File: config.mk
export PLATFORM = asap7
export DESIGN_NAME = fir_mac_seq
export DESIGN_NICKNAME = d
export VERILOG_FILES = /design/src/rtl/fir_mac_seq.sv
export SDC_FILE = /design/constraint.sdc
export NUM_CORES = 1
export LEC_CHECK = 0
export BUFFER_PORTS_ARGS = -buffer_cell BUFx2_ASAP7_75t_R
export CAP_MARGIN = 0
export CORE_MARGIN = 1
export CORE_UTILIZATION = 23
export CORNER = WC
export CTS_CLUSTER_DIAMETER = 25
export DETAILED_ROUTE_END_ITERATION = 16
export GPL_TIMING_DRIVEN = 0
export HOLD_SLACK_MARGIN = 3.0
export SYNTH_ARGS = -nofsm -noshare
export SYNTH_HDL_FRONTEND = slang
export SYNTH_SLANG_ARGS = --single-unit
File: constraint.sdc
# times in ps, capacitances in fF
create_clock -name clk -period 3260 [get_ports clk]
set_clock_uncertainty 15 [all_clocks]
set_input_delay 0 -clock clk [delete_from_list [all_inputs] [get_ports clk]]
set_output_delay 0 -clock clk [all_outputs]
set_load 1 [all_outputs]
File: src/rtl/fir_mac_seq.sv
// Time-multiplexed FIR filter: one shared MAC iterates over TAPS coefficients.
// Define FIR_MAC_SIGNED_EN for two's-complement samples and coefficients.
module fir_mac_seq #(
    parameter int DW = 8,
    parameter int CW = 8,
    parameter int TAPS = 4,
    localparam int AW = DW + CW + $clog2(TAPS)
) (
    input  logic          clk,
    input  logic          reset_n,
    input  logic          coef_shift_en,
    input  logic          coef_in,
    input  logic          in_valid,
    output logic          in_ready,
    input  logic [DW-1:0] in_data,
    output logic          out_valid,
    input  logic          out_ready,
    output logic [AW-1:0] out_data,
    output logic          busy
);

    localparam int IW = $clog2(TAPS);
    localparam int PW = DW + CW;
    localparam int CB = TAPS * CW;
    localparam int DB = TAPS * DW;

    typedef enum logic [1:0] {
        S_IDLE,
        S_MAC,
        S_DONE
    } state_t;

    state_t        r_state;
    logic [CB-1:0] r_coef;
    logic [DB-1:0] r_data;
    logic [AW-1:0] r_acc;
    logic [IW-1:0] r_idx;
    logic [AW-1:0] r_out_data;
    logic          r_out_valid;
    logic          r_busy;

    logic [DW-1:0] w_d;
    logic [CW-1:0] w_c;
    logic [PW-1:0] w_d_ext;
    logic [PW-1:0] w_c_ext;
    logic [PW-1:0] w_prod_raw;
    logic [AW-1:0] w_prod;
    logic [AW-1:0] w_sum;
    logic          w_last;

    assign w_d = r_data[r_idx*DW +: DW];
    assign w_c = r_coef[r_idx*CW +: CW];

    // Low PW bits of the extended product equal the exact product in both modes
`ifdef FIR_MAC_SIGNED_EN
    assign w_d_ext = {{CW{w_d[DW-1]}}, w_d};
    assign w_c_ext = {{DW{w_c[CW-1]}}, w_c};
    assign w_prod_raw = w_d_ext * w_c_ext;
    assign w_prod = {{(AW-PW){w_prod_raw[PW-1]}}, w_prod_raw};
`else
    assign w_d_ext = {{CW{1'b0}}, w_d};
    assign w_c_ext = {{DW{1'b0}}, w_c};
    assign w_prod_raw = w_d_ext * w_c_ext;
    assign w_prod = {{(AW-PW){1'b0}}, w_prod_raw};
`endif

    assign w_sum = r_acc + w_prod;
    assign w_last = (r_idx == IW'(TAPS - 1));

    assign in_ready = (r_state == S_IDLE) && !coef_shift_en;
    assign out_valid = r_out_valid;
    assign out_data = r_out_data;
    assign busy = r_busy;

    always_ff @(posedge clk or negedge reset_n) begin
        if (!reset_n) begin
            r_state     <= S_IDLE;
            r_coef      <= '0;
            r_data      <= '0;
            r_acc       <= '0;
            r_idx       <= '0;
            r_out_data  <= '0;
            r_out_valid <= 1'b0;
            r_busy      <= 1'b0;
        end else begin
            case (r_state)
                S_IDLE: begin
                    if (coef_shift_en) begin
                        r_coef <= {r_coef[CB-2:0], coef_in};
                    end else if (in_valid) begin
                        r_data  <= {r_data[DB-DW-1:0], in_data};
                        r_acc   <= '0;
                        r_idx   <= '0;
                        r_busy  <= 1'b1;
                        r_state <= S_MAC;
                    end
                end
                S_MAC: begin
                    r_acc <= w_sum;
                    r_idx <= r_idx + 1'b1;
                    if (w_last) begin
                        r_out_data  <= w_sum;
                        r_out_valid <= 1'b1;
                        r_state     <= S_DONE;
                    end
                end
                S_DONE: begin
                    if (out_ready) begin
                        r_out_valid <= 1'b0;
                        r_busy      <= 1'b0;
                        r_state     <= S_IDLE;
                    end
                end
                default: r_state <= S_IDLE;
            endcase
        end
    end

endmodule

* Yosys cells after proc, flatten, opt, wreduce, memory -nomap -nowiden *
Index checks and enable logic that the tools add are counted.
W data, S select, Z words.

cells by class
  equality and inequality tests = 7
  multiplexer cells = 17
  reductions and logical operators = 13
  bitwise gates (word level) = 1
  add/subtract/negate cells = 2
  shifts and indexed selects = 2
  $mul = 1

operators with widths
  kind                   count
  $shiftx A32 B6 Y8      2
  $mux W18               2
  $pmux W18 S2           1
  $add A18 B16 Y18       1
  $mul A8 B8 Y16         1
  $mux W2                6
  $reduce_and A3 Y1      3
  $ne A2 B2 Y1 const B   4
  $reduce_and A4 Y1      2
  $pmux W2 S3            1
  $reduce_bool A2 Y1     3
  $eq A2 B2 Y1 const B   2
  $mux W1                4
  $pmux W1 S2            2
  $pmux W2 S2            1
  $reduce_and A2 Y1      2
  $add A2 B1 Y2 const B  1
  $eq A2 B1 Y1 const B   1
  $logic_not A2 Y1       1
  $logic_and A1 B1 Y1    1
  $logic_not A1 Y1       1
  $not A1 Y1             1

word-level totals
  logic and storage cells = 51
  flip-flop bits (word level) = 106
  input port bits = 14
  output and inout bits = 21

* Depth between registers and ports, before layout *
Gate-level depths: netlist of run 1.

  word-level depth = 4
  gate-level depth with buffers = 26
  depth with buffers taken out = 21

* Least setup slack after synthesis of run 1 *
Ideal clock, no wire load.

  path kind = reg2reg
  from = reg r_idx[0]
  to = reg r_acc[17]
  stages on the path, launching flop included = 26
  path slack = 1946.7 ps
  path buffers = 5
  data arrival time = 1257.3 ps
  data required time = 3204.0 ps
  clock period less this slack = 1313.3 ps
  setup time = 41.0 ps
  cells stage by stage = DFFASRHQNx1 -> BUFx6f -> BUFx3 -> BUFx2 -> NAND2x1 -> OA211x2 -> AO21x1 -> BUFx2 -> AND2x2 -> FAx1 -> XOR2x2 -> AND2x2 -> FAx1 -> OR3x1 -> BUFx2 -> FAx1 -> INVx1 -> MAJx2 -> MAJx2 -> OA21x2 -> AOI211x1 -> OA21x2 -> AO21x1 -> AO32x1 -> XNOR2x2 -> OAI22x1

on the way
  word-level cells in the longest chain between the ends = 4
  elaborated cells on any way between the ends = 5
  classes of those cells = add/sub (1); mul (1); shift (2); mux (1)

RTL lines
  element                                      RTL line  source
  start, declared                              37        logic [IW-1:0] r_idx;
  start signal, assigned                       100       r_idx <= r_idx + 1'b1;
  $shiftx A32 B6 Y8, on equally long branches  51, 52
  $mul A8 B8 Y16 *                             63        assign w_prod_raw = w_d_ext * w_c_ext;
  $add A18 B16 Y18 *                           67        assign w_sum = r_acc + w_prod;
  $pmux W18 S2 *                               86        case (r_state)
  end signal, assigned                         99        r_acc <= w_sum;
  end, declared                                36        logic [AW-1:0] r_acc;

Every way passes the cells marked *; elsewhere a longest branch is shown, timed or not.
A chain may end at the register's enable or synchronous reset.

* Worst setup path in the final report of run 1 *
Ends and elaborated chain as after synthesis.

==> key figures, run 1 <==
Worst setup path
  – End of the worst register-to-register path: r_acc[17]
  – Highest fanout seen on the critical path: 10
  – Critical Path AT: 1483 ps
  – Worst Reg-to-Reg Cells: 25
  – Crit path capture: r_acc[17]
  – Startpoint kind of the worst setup timing path: register
  – Crit Path Class: register to register
  – Setup slack of the worst register-to-register path: 1812 ps
  – Critical-path cell with the highest stage delay: FAx1
  – Required time at the worst-slack endpoint: 3295 ps
  – Cell occurring most often along the worst timing path: FAx1
  – Endpoint kind of the worst setup timing path: register
  – Largest stage delay on the critical path: 152 ps
  – Start of the worst register-to-register path: r_idx[0]
  – Source of the critical timing path: r_idx[0]

Route
  – Remaining antenna violation count: 0
  – Average wire per standard cell: 1.97 um
  – Number of optimization iterations in the first detailed-route pass: 4
  – Ratio of routed vias to standard cells: 6.45
  – Final Routed Wirelength: 2.35 mm
  – Remaining DRCs: 0
  – Count of routing violations after the opening detailed-route iteration: 189
  – Total via count after detailed routing: 7,702

STA
  – Setup TNS: 0 ps
  – Period utilisation layout: 0.444
  – Max Freq: 0.691 GHz
  – Setup repair after global routing missed its margin: no
  – Minimum clock period after layout: 1448 ps
  – Count of endpoints failing hold in the final timing report: 0
  – Worst slew margin relative to its limit: 0.466
  – Least-Margin Pin Slew: 171 ps
  – Number of max-slew violations in the final report: 0
  – Endpoints failing setup: 0

Clock tree
  – Cells resized by post-CTS repair: 0
  – Number of buffers on the longest clock path: 2
  – Clock tree root buffer cell: BUFx8
  – Register clock-pin slew on the reported worst setup and hold paths: 31 ps
  – Level count of the clock H-tree: 3
  – Post-CTS setup buffers: 0
  – CTS tree: built
  – Clock Latency Late Sink: 86 ps
  – Total CTS buffers: 9
  – # hold bufs at CTS: 38
  – CTS Sinks: 106

Floorplanning
  – Number of rows in the core area: 82
  – Die area: 590 sq um
  – Chip Height: 24.3 um
  – Initial cell density of the core: 0.232
  – Horizontal die dimension: 24.3 um
  – Boundary Pins: 35
  – Total core area: 493 sq um

Place
  – Placed Instances: 1,140
  – Detailed placement HPWL: 1.83 mm
  – Final Wtd Congestion: 0.541
  – Quantity of I/O buffers inserted on ports: 34

Layout
  – Multi-input combinational cell area: 64.8 sq um
  – Number of nets in the final layout: 1,084
  – Register Area: 40.2 sq um
  – Share of post-route cells with drive strength above 1: 0.371
  – Highest-count cells in the layout ignoring fill and taps: INVx1, BUFx2, DFFASRHQNx1, TIEHIx1, AND2x2
  – Most common library cell in the layout ignoring fill and taps: INVx1
  – Final cell count without fillers: 1,194
  – Fill cell count: 2,144
  – Antenna diode instance count: 0
  – Signed area change from the synthesized netlist to the final layout: 16.0%

Global route
  – Overall overflow remaining after global route: 0
  – Wire length of the first global-routing pass: 3.73 mm
  – Number of global-route vias before repair: 7,069
  – Pin count of the biggest net entering global routing: 46
  – Total global-route track usage: 0.0502

Yosys
  – Sequential fraction of the synthesis area: 0.352
  – Count of warnings emitted by yosys: 1
  – Synthesized cell area: 114 sq um
  – Synth async-reset ratio: 1.00
  – Average footprint of a synthesized cell: 0.137 sq um
  – Flops & latches, synth: 106
  – Number of distinct library cells after synthesis: 41
  – Top_reg_cell synth: DFFASRHQNx1
  – Post-Syn Instances: 835

Outcome
  – Status: completed

Min path
  – Worst min path class: input port to register

Job
  – Max-capacitance violation count: 0
-- worst min path at each step --
stage,slack [ps],endpoint,depth (start not counted),startpoint
after detailed placement,-1,out_data[17],1,reset_n
after global routing,4,r_data[1],5,in_data[1]
after global placement,22,r_state[1],3,out_ready
after CTS,4,r_data[1],5,in_data[1]
after floorplan,-43,busy,0,reset_n
final,8,r_data[1],5,in_data[1]
-- cells in the mapped netlist (17+ instances only) --
| cell | instances | share of area |
|---|---|---|
| OA21x2 | 42 | 0.038 |
| AOI21x1 | 33 | 0.034 |
| AO21x1 | 47 | 0.036 |
| INVx1 | 117 | 0.045 |
| XNOR2x2 | 40 | 0.056 |
| NAND2x1 | 88 | 0.067 |
| NOR2x1 | 27 | 0.021 |
| MAJx2 | 17 | 0.020 |
| BUFx2 | 42 | 0.027 |
| FAx1 | 45 | 0.080 |
| AND2x2 | 89 | 0.068 |
| DFFASRHQNx1 | 106 | 0.35 |
-- area by class of cell --
class | instances | area share
Sequential cell | 106 | 0.303
Clock buffer | 13 | 0.0166
Multi-Input combinational cell | 561 | 0.489
Inverter | 119 | 0.0395
Buffer | 48 | 0.0306
Clock inverter | 3 | 0.00429
Tap cell | 164 | 0.0361
Tie cell | 106 | 0.0350
Timing Repair Buffer | 74 | 0.0465
-- routing by layer --
metal  wire [um]  vias up  track usage
M1             -     2843            -
M2          1010     4515        0.122
M3          1160      314       0.0999
M4           148       30       0.0132
M5            32        0      0.00990
M6             0        0            0
M7             0        -            0
-- stage by stage --
step / worst slack, ps / hold slack (ps) / utilization / area (sq um)
6_report: 1812 / 7.62 / 0.269 / 133
2_1_floorplan: 1947 / -43.2 / - / 119
5_1_grt: 1752 / 3.68 / 0.269 / 133
3_5_place_dp: 1812 / -1.09 / 0.258 / 127
3_3_place_gp: 1816 / 22.2 / 0.256 / 126
4_1_cts: 1808 / 3.81 / 0.269 / 133
-- flip-flops by register name, summed over array words and instances, names as in the netlist --
name	flops
r_state	2
r_coef	32
r_acc	18
out_data	18
r_data	32
busy	1
out_valid	1
r_idx	2
-- kinds of logic after synthesis --
logic type,after synthesis,share of synthesized area
simple gates,257,0.201
compound gates,187,0.188
flops,106,0.352
xor+xnor,55,0.0773
other cells,1,0.000383
buf+inv,167,0.0813
fa+ha+maj,62,0.0999
-- worst max-delay path: cells and delay by family (launching register included) --
| family | cells | cell delay (ps) |
|---|---|---|
| DFF | 1 | 90 |
| adders and majority gates | 4 | 392 |
| AOI/OAI and AO/OA | 8 | 308 |
| and+or+nand+nor | 4 | 117 |
| xor gates and xnor gates | 2 | 145 |
| buffers and inverters | 7 | 337 |
Power of run 1 is left out: the tool's default activity adds up to more than one toggle a clock period on the data nets, which glitch-free logic cannot reach.
==> inputs of run 2 (changes only) <==
==> constraint.sdc (replaced) <==
# times in ps, capacitances in fF
create_clock -name clk -period 1370 [get_ports clk]
set_clock_uncertainty 15 [all_clocks]
set_input_delay 0 -clock clk [delete_from_list [all_inputs] [get_ports clk]]
set_output_delay 0 -clock clk [all_outputs]
set_load 1 [all_outputs]
==> key figures, run 2 (same netlist as run 1, synthesis figures left out) <==
STA
  – Minimum clock period after layout: 1312 ps (-136 ps)
  – Setup TNS: 0 ps (unchanged)
  – Count of endpoints failing hold in the final timing report: 0 (unchanged)
  – Period utilisation layout: 0.958 (+0.513)
  – Endpoints failing setup: 0 (unchanged)
  – Number of max-slew violations in the final report: 0 (unchanged)
  – Max Freq: 0.762 GHz (+10%)
  – Worst slew margin relative to its limit: 0.470 (+0.00433)
  – Setup repair after global routing missed its margin: no
  – Least-Margin Pin Slew: 169 ps (-1.39 ps)

Worst setup path
  – Cells traversed along the worst timing path: BUFx6f > INVx2 > BUFx3 > OA211x2 > AO21x1 > BUFx2 > NAND2x1 > FAx1 > FAx1 > INVx1 > FAx1 > OR3x1 > BUFx2 > FAx1 > INVx1 > MAJx2 > MAJx2 > OA21x2 > AOI211x1 > OA21x2 > AO21x1 > AO32x1 > XNOR2x2 > OAI22x1
  – Delay-heaviest family, CP: adder cells
  – Critical-path cell with the highest stage delay: FAx1
  – Buffer and inverter count on the worst path: 7 (unchanged)
  – Endpoint kind of the worst setup timing path: register
  – Startpoint kind of the worst setup timing path: register
  – Cell occurring most often along the worst timing path: FAx1
  – End of the worst register-to-register path: r_acc[17]
  – Start of the worst register-to-register path: r_idx[1]
  – Required time at the worst-slack endpoint: 1405 ps (-1890 ps)
  – Largest stage delay on the critical path: 116 ps (-36 ps)
  – Critical Path AT: 1347 ps (-136 ps)
  – Crit Path Class: register to register
  – Worst Reg-to-Reg Cells: 24 (-4.0%)
  – Setup slack of the worst register-to-register path: 58 ps (-1754 ps)
  – Highest fanout seen on the critical path: 10 (unchanged)

Floorplanning
  – Horizontal die dimension: 24.3 um (unchanged)
  – Total core area: 493 sq um (unchanged)
  – Initial cell density of the core: 0.232 (unchanged)
  – Die area: 590 sq um (unchanged)
  – Chip Height: 24.3 um (unchanged)
  – Number of rows in the core area: 82 (unchanged)
  – Boundary Pins: 35 (unchanged)

Global route
  – Pin count of the biggest net entering global routing: 46 (unchanged)
  – Overall overflow remaining after global route: 0 (unchanged)
  – Number of global-route vias before repair: 7,138 (+0.98%)
  – Wire length of the first global-routing pass: 3.76 mm (+0.75%)
  – Total global-route track usage: 0.0505 (+0.000350)

Route
  – Final Routed Wirelength: 2.37 mm (+0.64%)
  – Count of routing violations after the opening detailed-route iteration: 193 (+2.1%)
  – Total via count after detailed routing: 7,742 (+0.52%)
  – Ratio of routed vias to standard cells: 6.40 (-0.81%)
  – Number of optimization iterations in the first detailed-route pass: 4 (unchanged)
  – Remaining DRCs: 0 (unchanged)
  – Average wire per standard cell: 1.96 um (-0.69%)
  – Remaining antenna violation count: 0 (unchanged)

Clock tree
  – Number of buffers on the longest clock path: 2 (unchanged)
  – Clock Latency Late Sink: 86 ps (about the same)
  – CTS tree: built
  – Register clock-pin slew on the reported worst setup and hold paths: 32 ps (about the same)
  – CTS Sinks: 106 (unchanged)
  – Total CTS buffers: 9 (unchanged)
  – Clock tree root buffer cell: BUFx8
  – Level count of the clock H-tree: 3 (unchanged)

Layout
  – Most common library cell in the layout ignoring fill and taps: BUFx2
  – Number of nets in the final layout: 1,100 (+1.5%)
  – Highest-count cells in the layout ignoring fill and taps: BUFx2, INVx1, DFFASRHQNx1, TIEHIx1, AND2x2
  – Final cell utilization of the core: 0.272 (+0.00284)
  – Registers with the highest flip-flop counts: r_coef x32, r_data x32
  – Share of post-route cells with drive strength above 1: 0.380 (+0.00962)
  – Signed area change from the synthesized netlist to the final layout: 17.2%
  – Antenna diode instance count: 0 (unchanged)

Outcome
  – Status: completed

Min path
  – Hold Startpoint: in_data[1]
  – Terminating pin of the worst hold path: r_data[1]
  – Worst hold path stage count: 5 (unchanged)
  – Worst min path class: input port to register

Job
  – Max-capacitance violation count: 0 (unchanged)

Place
  – Quantity of I/O buffers inserted on ports: 34 (unchanged)
  – Final Wtd Congestion: 0.541 (unchanged)
  – Detailed placement HPWL: 1.83 mm (unchanged)
[run 2: changes by cell type in the layout (fill, tap and decap cells not counted), sizes merged]
cell / delta
BUF: +16
[run 2: worst max-delay path by stage]
stage,startpoint,endpoint,depth (start not counted)
2_1_floorplan,r_idx[0],r_acc[17],25
3_3_place_gp,r_idx[0],r_acc[17],25
3_5_place_dp,r_idx[0],r_acc[17],25
4_1_cts,r_idx[0],r_acc[17],27
5_1_grt,r_idx[1],r_acc[17],24
6_report,r_idx[1],r_acc[17],24
[run 2: per-layer routing]
layer / track usage / vias up / share of wire / wire length (um)
M7: 0 / - / 0 / 0
M3: 0.101 / 303 / 0.50 / 1180
M5: 0.00990 / 0 / 0.013 / 31
M1: - / 2875 / - / -
M6: 0 / 0 / 0 / 0
M2: 0.122 / 4533 / 0.43 / 1010
M4: 0.0132 / 31 / 0.065 / 155
[run 2: what timing repair did]
| item | 4_1_cts | 5_1_grt |
|---|---|---|
| pin swaps | 9 | 9 |
| setup buffers | 11 | 6 |
| setup endpoints to repair | 14 | 11 |
| hold buffers | 38 | 0 |
| gates resized for setup | 2 | 4 |
| endpoints found under the hold margin | 80 | 0 |
[run 2: layout make-up]
| class | instances | area (sq um) |
|---|---|---|
| Buffer | 47 | 4.10 |
| Clock buffer | 13 | 2.20 |
| Clock inverter | 3 | 0.569 |
| Fill cell | 2138 | 359 |
| Inverter | 119 | 5.23 |
| Multi-Input combinational cell | 561 | 64.8 |
| Sequential cell | 106 | 40.2 |
| Tap cell | 164 | 4.78 |
| Tie cell | 106 | 4.64 |
| Timing Repair Buffer | 91 | 7.52 |
[run 2: tightest hold or removal path, cell delays in order]
cell    delay [ps]
BUFx2           23
BUFx2           27
BUFx2           28
AO21x1          29
BUFx2           27
[run 2: per-stage QoR]
| stage | hold slack (ps) | setup WS, ps | cell area, sq um | std cells |
|---|---|---|---|---|
| 2_1_floorplan | -43.2 | 56.7 | 119 | 940 |
| 6_report | 7.69 | 58.1 | 134 | 1210 |
| 3_5_place_dp | -1.09 | -77.6 | 127 | 1140 |
| 4_1_cts | 3.81 | 14.7 | 134 | 1205 |
| 5_1_grt | 3.22 | 5.03 | 134 | 1210 |
| 3_3_place_gp | 22.2 | -74.0 | 126 | 1138 |
Power of run 2 is left out for the same reason.
==> inputs of run 3 (changes only) <==
--- a/config.mk
+++ b/config.mk
@@ -14,6 +14,7 @@
 export DETAILED_ROUTE_END_ITERATION = 16
 export GPL_TIMING_DRIVEN = 0
 export HOLD_SLACK_MARGIN = 3.0
+export MAX_ROUTING_LAYER = M5
 export SYNTH_ARGS = -nofsm -noshare
 export SYNTH_HDL_FRONTEND = slang
 export SYNTH_SLANG_ARGS = --single-unit
==> key figures, run 3 (same netlist as run 1, synthesis figures left out) <==
Route
  – Ratio of routed vias to standard cells: 6.38 (-0.36%)
  – Average wire per standard cell: 1.96 um (about the same)
  – Remaining DRCs: 0 (unchanged)
  – Count of routing violations after the opening detailed-route iteration: 152 (-21%)
  – Number of optimization iterations in the first detailed-route pass: 4 (unchanged)
  – Final Routed Wirelength: 2.37 mm (about the same)
  – Total via count after detailed routing: 7,714 (-0.36%)
  – Remaining antenna violation count: 0 (unchanged)

Floorplanning
  – Boundary Pins: 35 (unchanged)
  – Horizontal die dimension: 24.3 um (unchanged)
  – Initial cell density of the core: 0.232 (unchanged)
  – Number of rows in the core area: 82 (unchanged)
  – Die area: 590 sq um (unchanged)
  – Total core area: 493 sq um (unchanged)
  – Chip Height: 24.3 um (unchanged)

Outcome
  – Status: completed

STA
  – Least-Margin Pin Slew: 171 ps (+1.94 ps)
  – Worst slew margin relative to its limit: 0.464 (-0.00607)
  – Period utilisation layout: 0.959 (+0.00145)
  – Max Freq: 0.761 GHz (-0.15%)
  – Minimum clock period after layout: 1314 ps (+1.99 ps)
  – Number of max-slew violations in the final report: 0 (unchanged)
  – Endpoints failing setup: 0 (unchanged)
  – Least setup slack across all paths after layout: 56.1 ps (-1.99 ps)
  – Count of endpoints failing hold in the final timing report: 0 (unchanged)
  – Setup repair after global routing missed its margin: no

Clock tree
  – CTS Sinks: 106 (unchanged)
  – Level count of the clock H-tree: 3 (unchanged)
  – Clock tree root buffer cell: BUFx8
  – CTS tree: built
  – Number of buffers on the longest clock path: 2 (unchanged)
  – Clock Latency Late Sink: 86 ps (about the same)
  – Register clock-pin slew on the reported worst setup and hold paths: 31 ps (about the same)
  – Total CTS buffers: 9 (unchanged)

Layout
  – Register Area: 40.2 sq um (unchanged)
  – Registers with the highest flip-flop counts: r_coef x32, r_data x32
  – Multi-input combinational cell area: 64.8 sq um (unchanged)
  – Most common library cell in the layout ignoring fill and taps: BUFx2
  – Share of post-route cells with drive strength above 1: 0.380 (unchanged)
  – Antenna diode instance count: 0 (unchanged)
  – Final cell utilization of the core: 0.272 (unchanged)
  – Highest-count cells in the layout ignoring fill and taps: BUFx2, INVx1, DFFASRHQNx1, TIEHIx1, AND2x2
  – Fill cell count: 2,138 (unchanged)
  – Signed area change from the synthesized netlist to the final layout: 17.2% (unchanged)
  – Number of nets in the final layout: 1,100 (unchanged)

Place
  – Quantity of I/O buffers inserted on ports: 34 (unchanged)
  – Final Wtd Congestion: 0.583 (+7.7%)
  – Detailed placement HPWL: 1.83 mm (unchanged)
  – Worst slack at placement: -77.8 ps (-0.143 ps)

Worst setup path
  – Cells traversed along the worst timing path: BUFx6f > INVx2 > BUFx3 > OA211x2 > AO21x1 > BUFx2 > NAND2x1 > FAx1 > FAx1 > INVx1 > FAx1 > OR3x1 > BUFx2 > FAx1 > INVx1 > MAJx2 > MAJx2 > OA21x2 > AOI211x1 > OA21x2 > AO21x1 > AO32x1 > XNOR2x2 > OAI22x1
  – Cell occurring most often along the worst timing path: FAx1
  – Crit Path Class: register to register
  – Largest stage delay on the critical path: 116 ps (about the same)
  – Endpoint kind of the worst setup timing path: register
  – Highest fanout seen on the critical path: 10 (unchanged)
  – Delay-heaviest family, CP: adder cells
  – Startpoint kind of the worst setup timing path: register
  – Buffer and inverter count on the worst path: 7 (unchanged)
  – Required time at the worst-slack endpoint: 1405 ps (about the same)
  – Critical-path cell with the highest stage delay: FAx1
  – Critical Path AT: 1349 ps (+2 ps)

Global route
  – Overall overflow remaining after global route: 0 (unchanged)
  – Wire length of the first global-routing pass: 3.76 mm (unchanged)
  – Number of global-route vias before repair: 7,139 (+0.014%)
  – Pin count of the biggest net entering global routing: 46 (unchanged)
  – Total global-route track usage: 0.0660 (+0.0154)

Min path
  – Worst min path class: input port to register

Job
  – Max-capacitance violation count: 0 (unchanged)
[run 3: metrics by stage]
step / TNS, ps / hold slack (ps) / cells / instance area, sq um
finish: 0 / 8.07 / 1210 / 134
global placement: -621 / 22.2 / 1138 / 126
floorplan: 0 / -43.2 / 940 / 119
CTS: 0 / 3.77 / 1205 / 134
detailed placement: -687 / -1.07 / 1140 / 127
global route: 0 / 3.42 / 1210 / 134
[run 3: area by class of cell]
cell class              count  share of cell area
tie cells                 106              0.0346
clock buffers              13              0.0164
plain buffers              47              0.0306
multi-input cells         561               0.483
repair buffers             91              0.0561
inverters                 119              0.0391
clock inverters             3             0.00424
well taps                 164              0.0357
flip-flops and latches    106               0.300
[run 3: what timing repair did]
| action | 4_1_cts | 5_1_grt |
|---|---|---|
| gates cloned | 0 | 0 |
| gates resized for setup | 2 | 4 |
| endpoints found under the setup margin | 14 | 12 |
| pin swaps | 8 | 9 |
| hold buffers | 38 | 0 |
| setup buffers | 11 | 6 |
| hold endpoints to repair | 80 | 0 |
[run 3: worst reg2reg max path, delay by kind of cell (launching register included)]
kind	cells	stage delay [ps]
AO/OA/AOI/OAI	8	329
buffers and inverters	7	269
adder cells (fa/ha/maj)	6	419
flip-flops	1	90
AND/OR/NAND/NOR	2	95
XOR/XNOR	1	62
[run 3: worst paths after layout]
check / slack [ps] / depth (start not counted) / startpoint / end
worst max-delay path: 56 / 24 / r_idx[1] / r_acc[17]
worst min register to register: 67 / 1 / busy / busy
worst max register to register: 56 / 24 / r_idx[1] / r_acc[17]
max in group asynchronous: 1096 / 7 / reset_n / r_data[30]
worst min-delay path: 8 / 5 / in_valid / r_idx[0]
min in group asynchronous: 18 / 5 / reset_n / out_data[17]
[run 3: layer usage]
metal | global-route usage | wire (um) | share of wire | vias up
M1 | - | - | - | 2875
M2 | 0.122 | 1020 | 0.43 | 4507
M3 | 0.101 | 1170 | 0.49 | 302
M4 | 0.0126 | 141 | 0.060 | 30
M5 | 0.00997 | 32 | 0.014 | 0
M6 | - | 0 | 0 | 0
M7 | - | 0 | 0 | -
Power of run 3 is left out for the same reason.
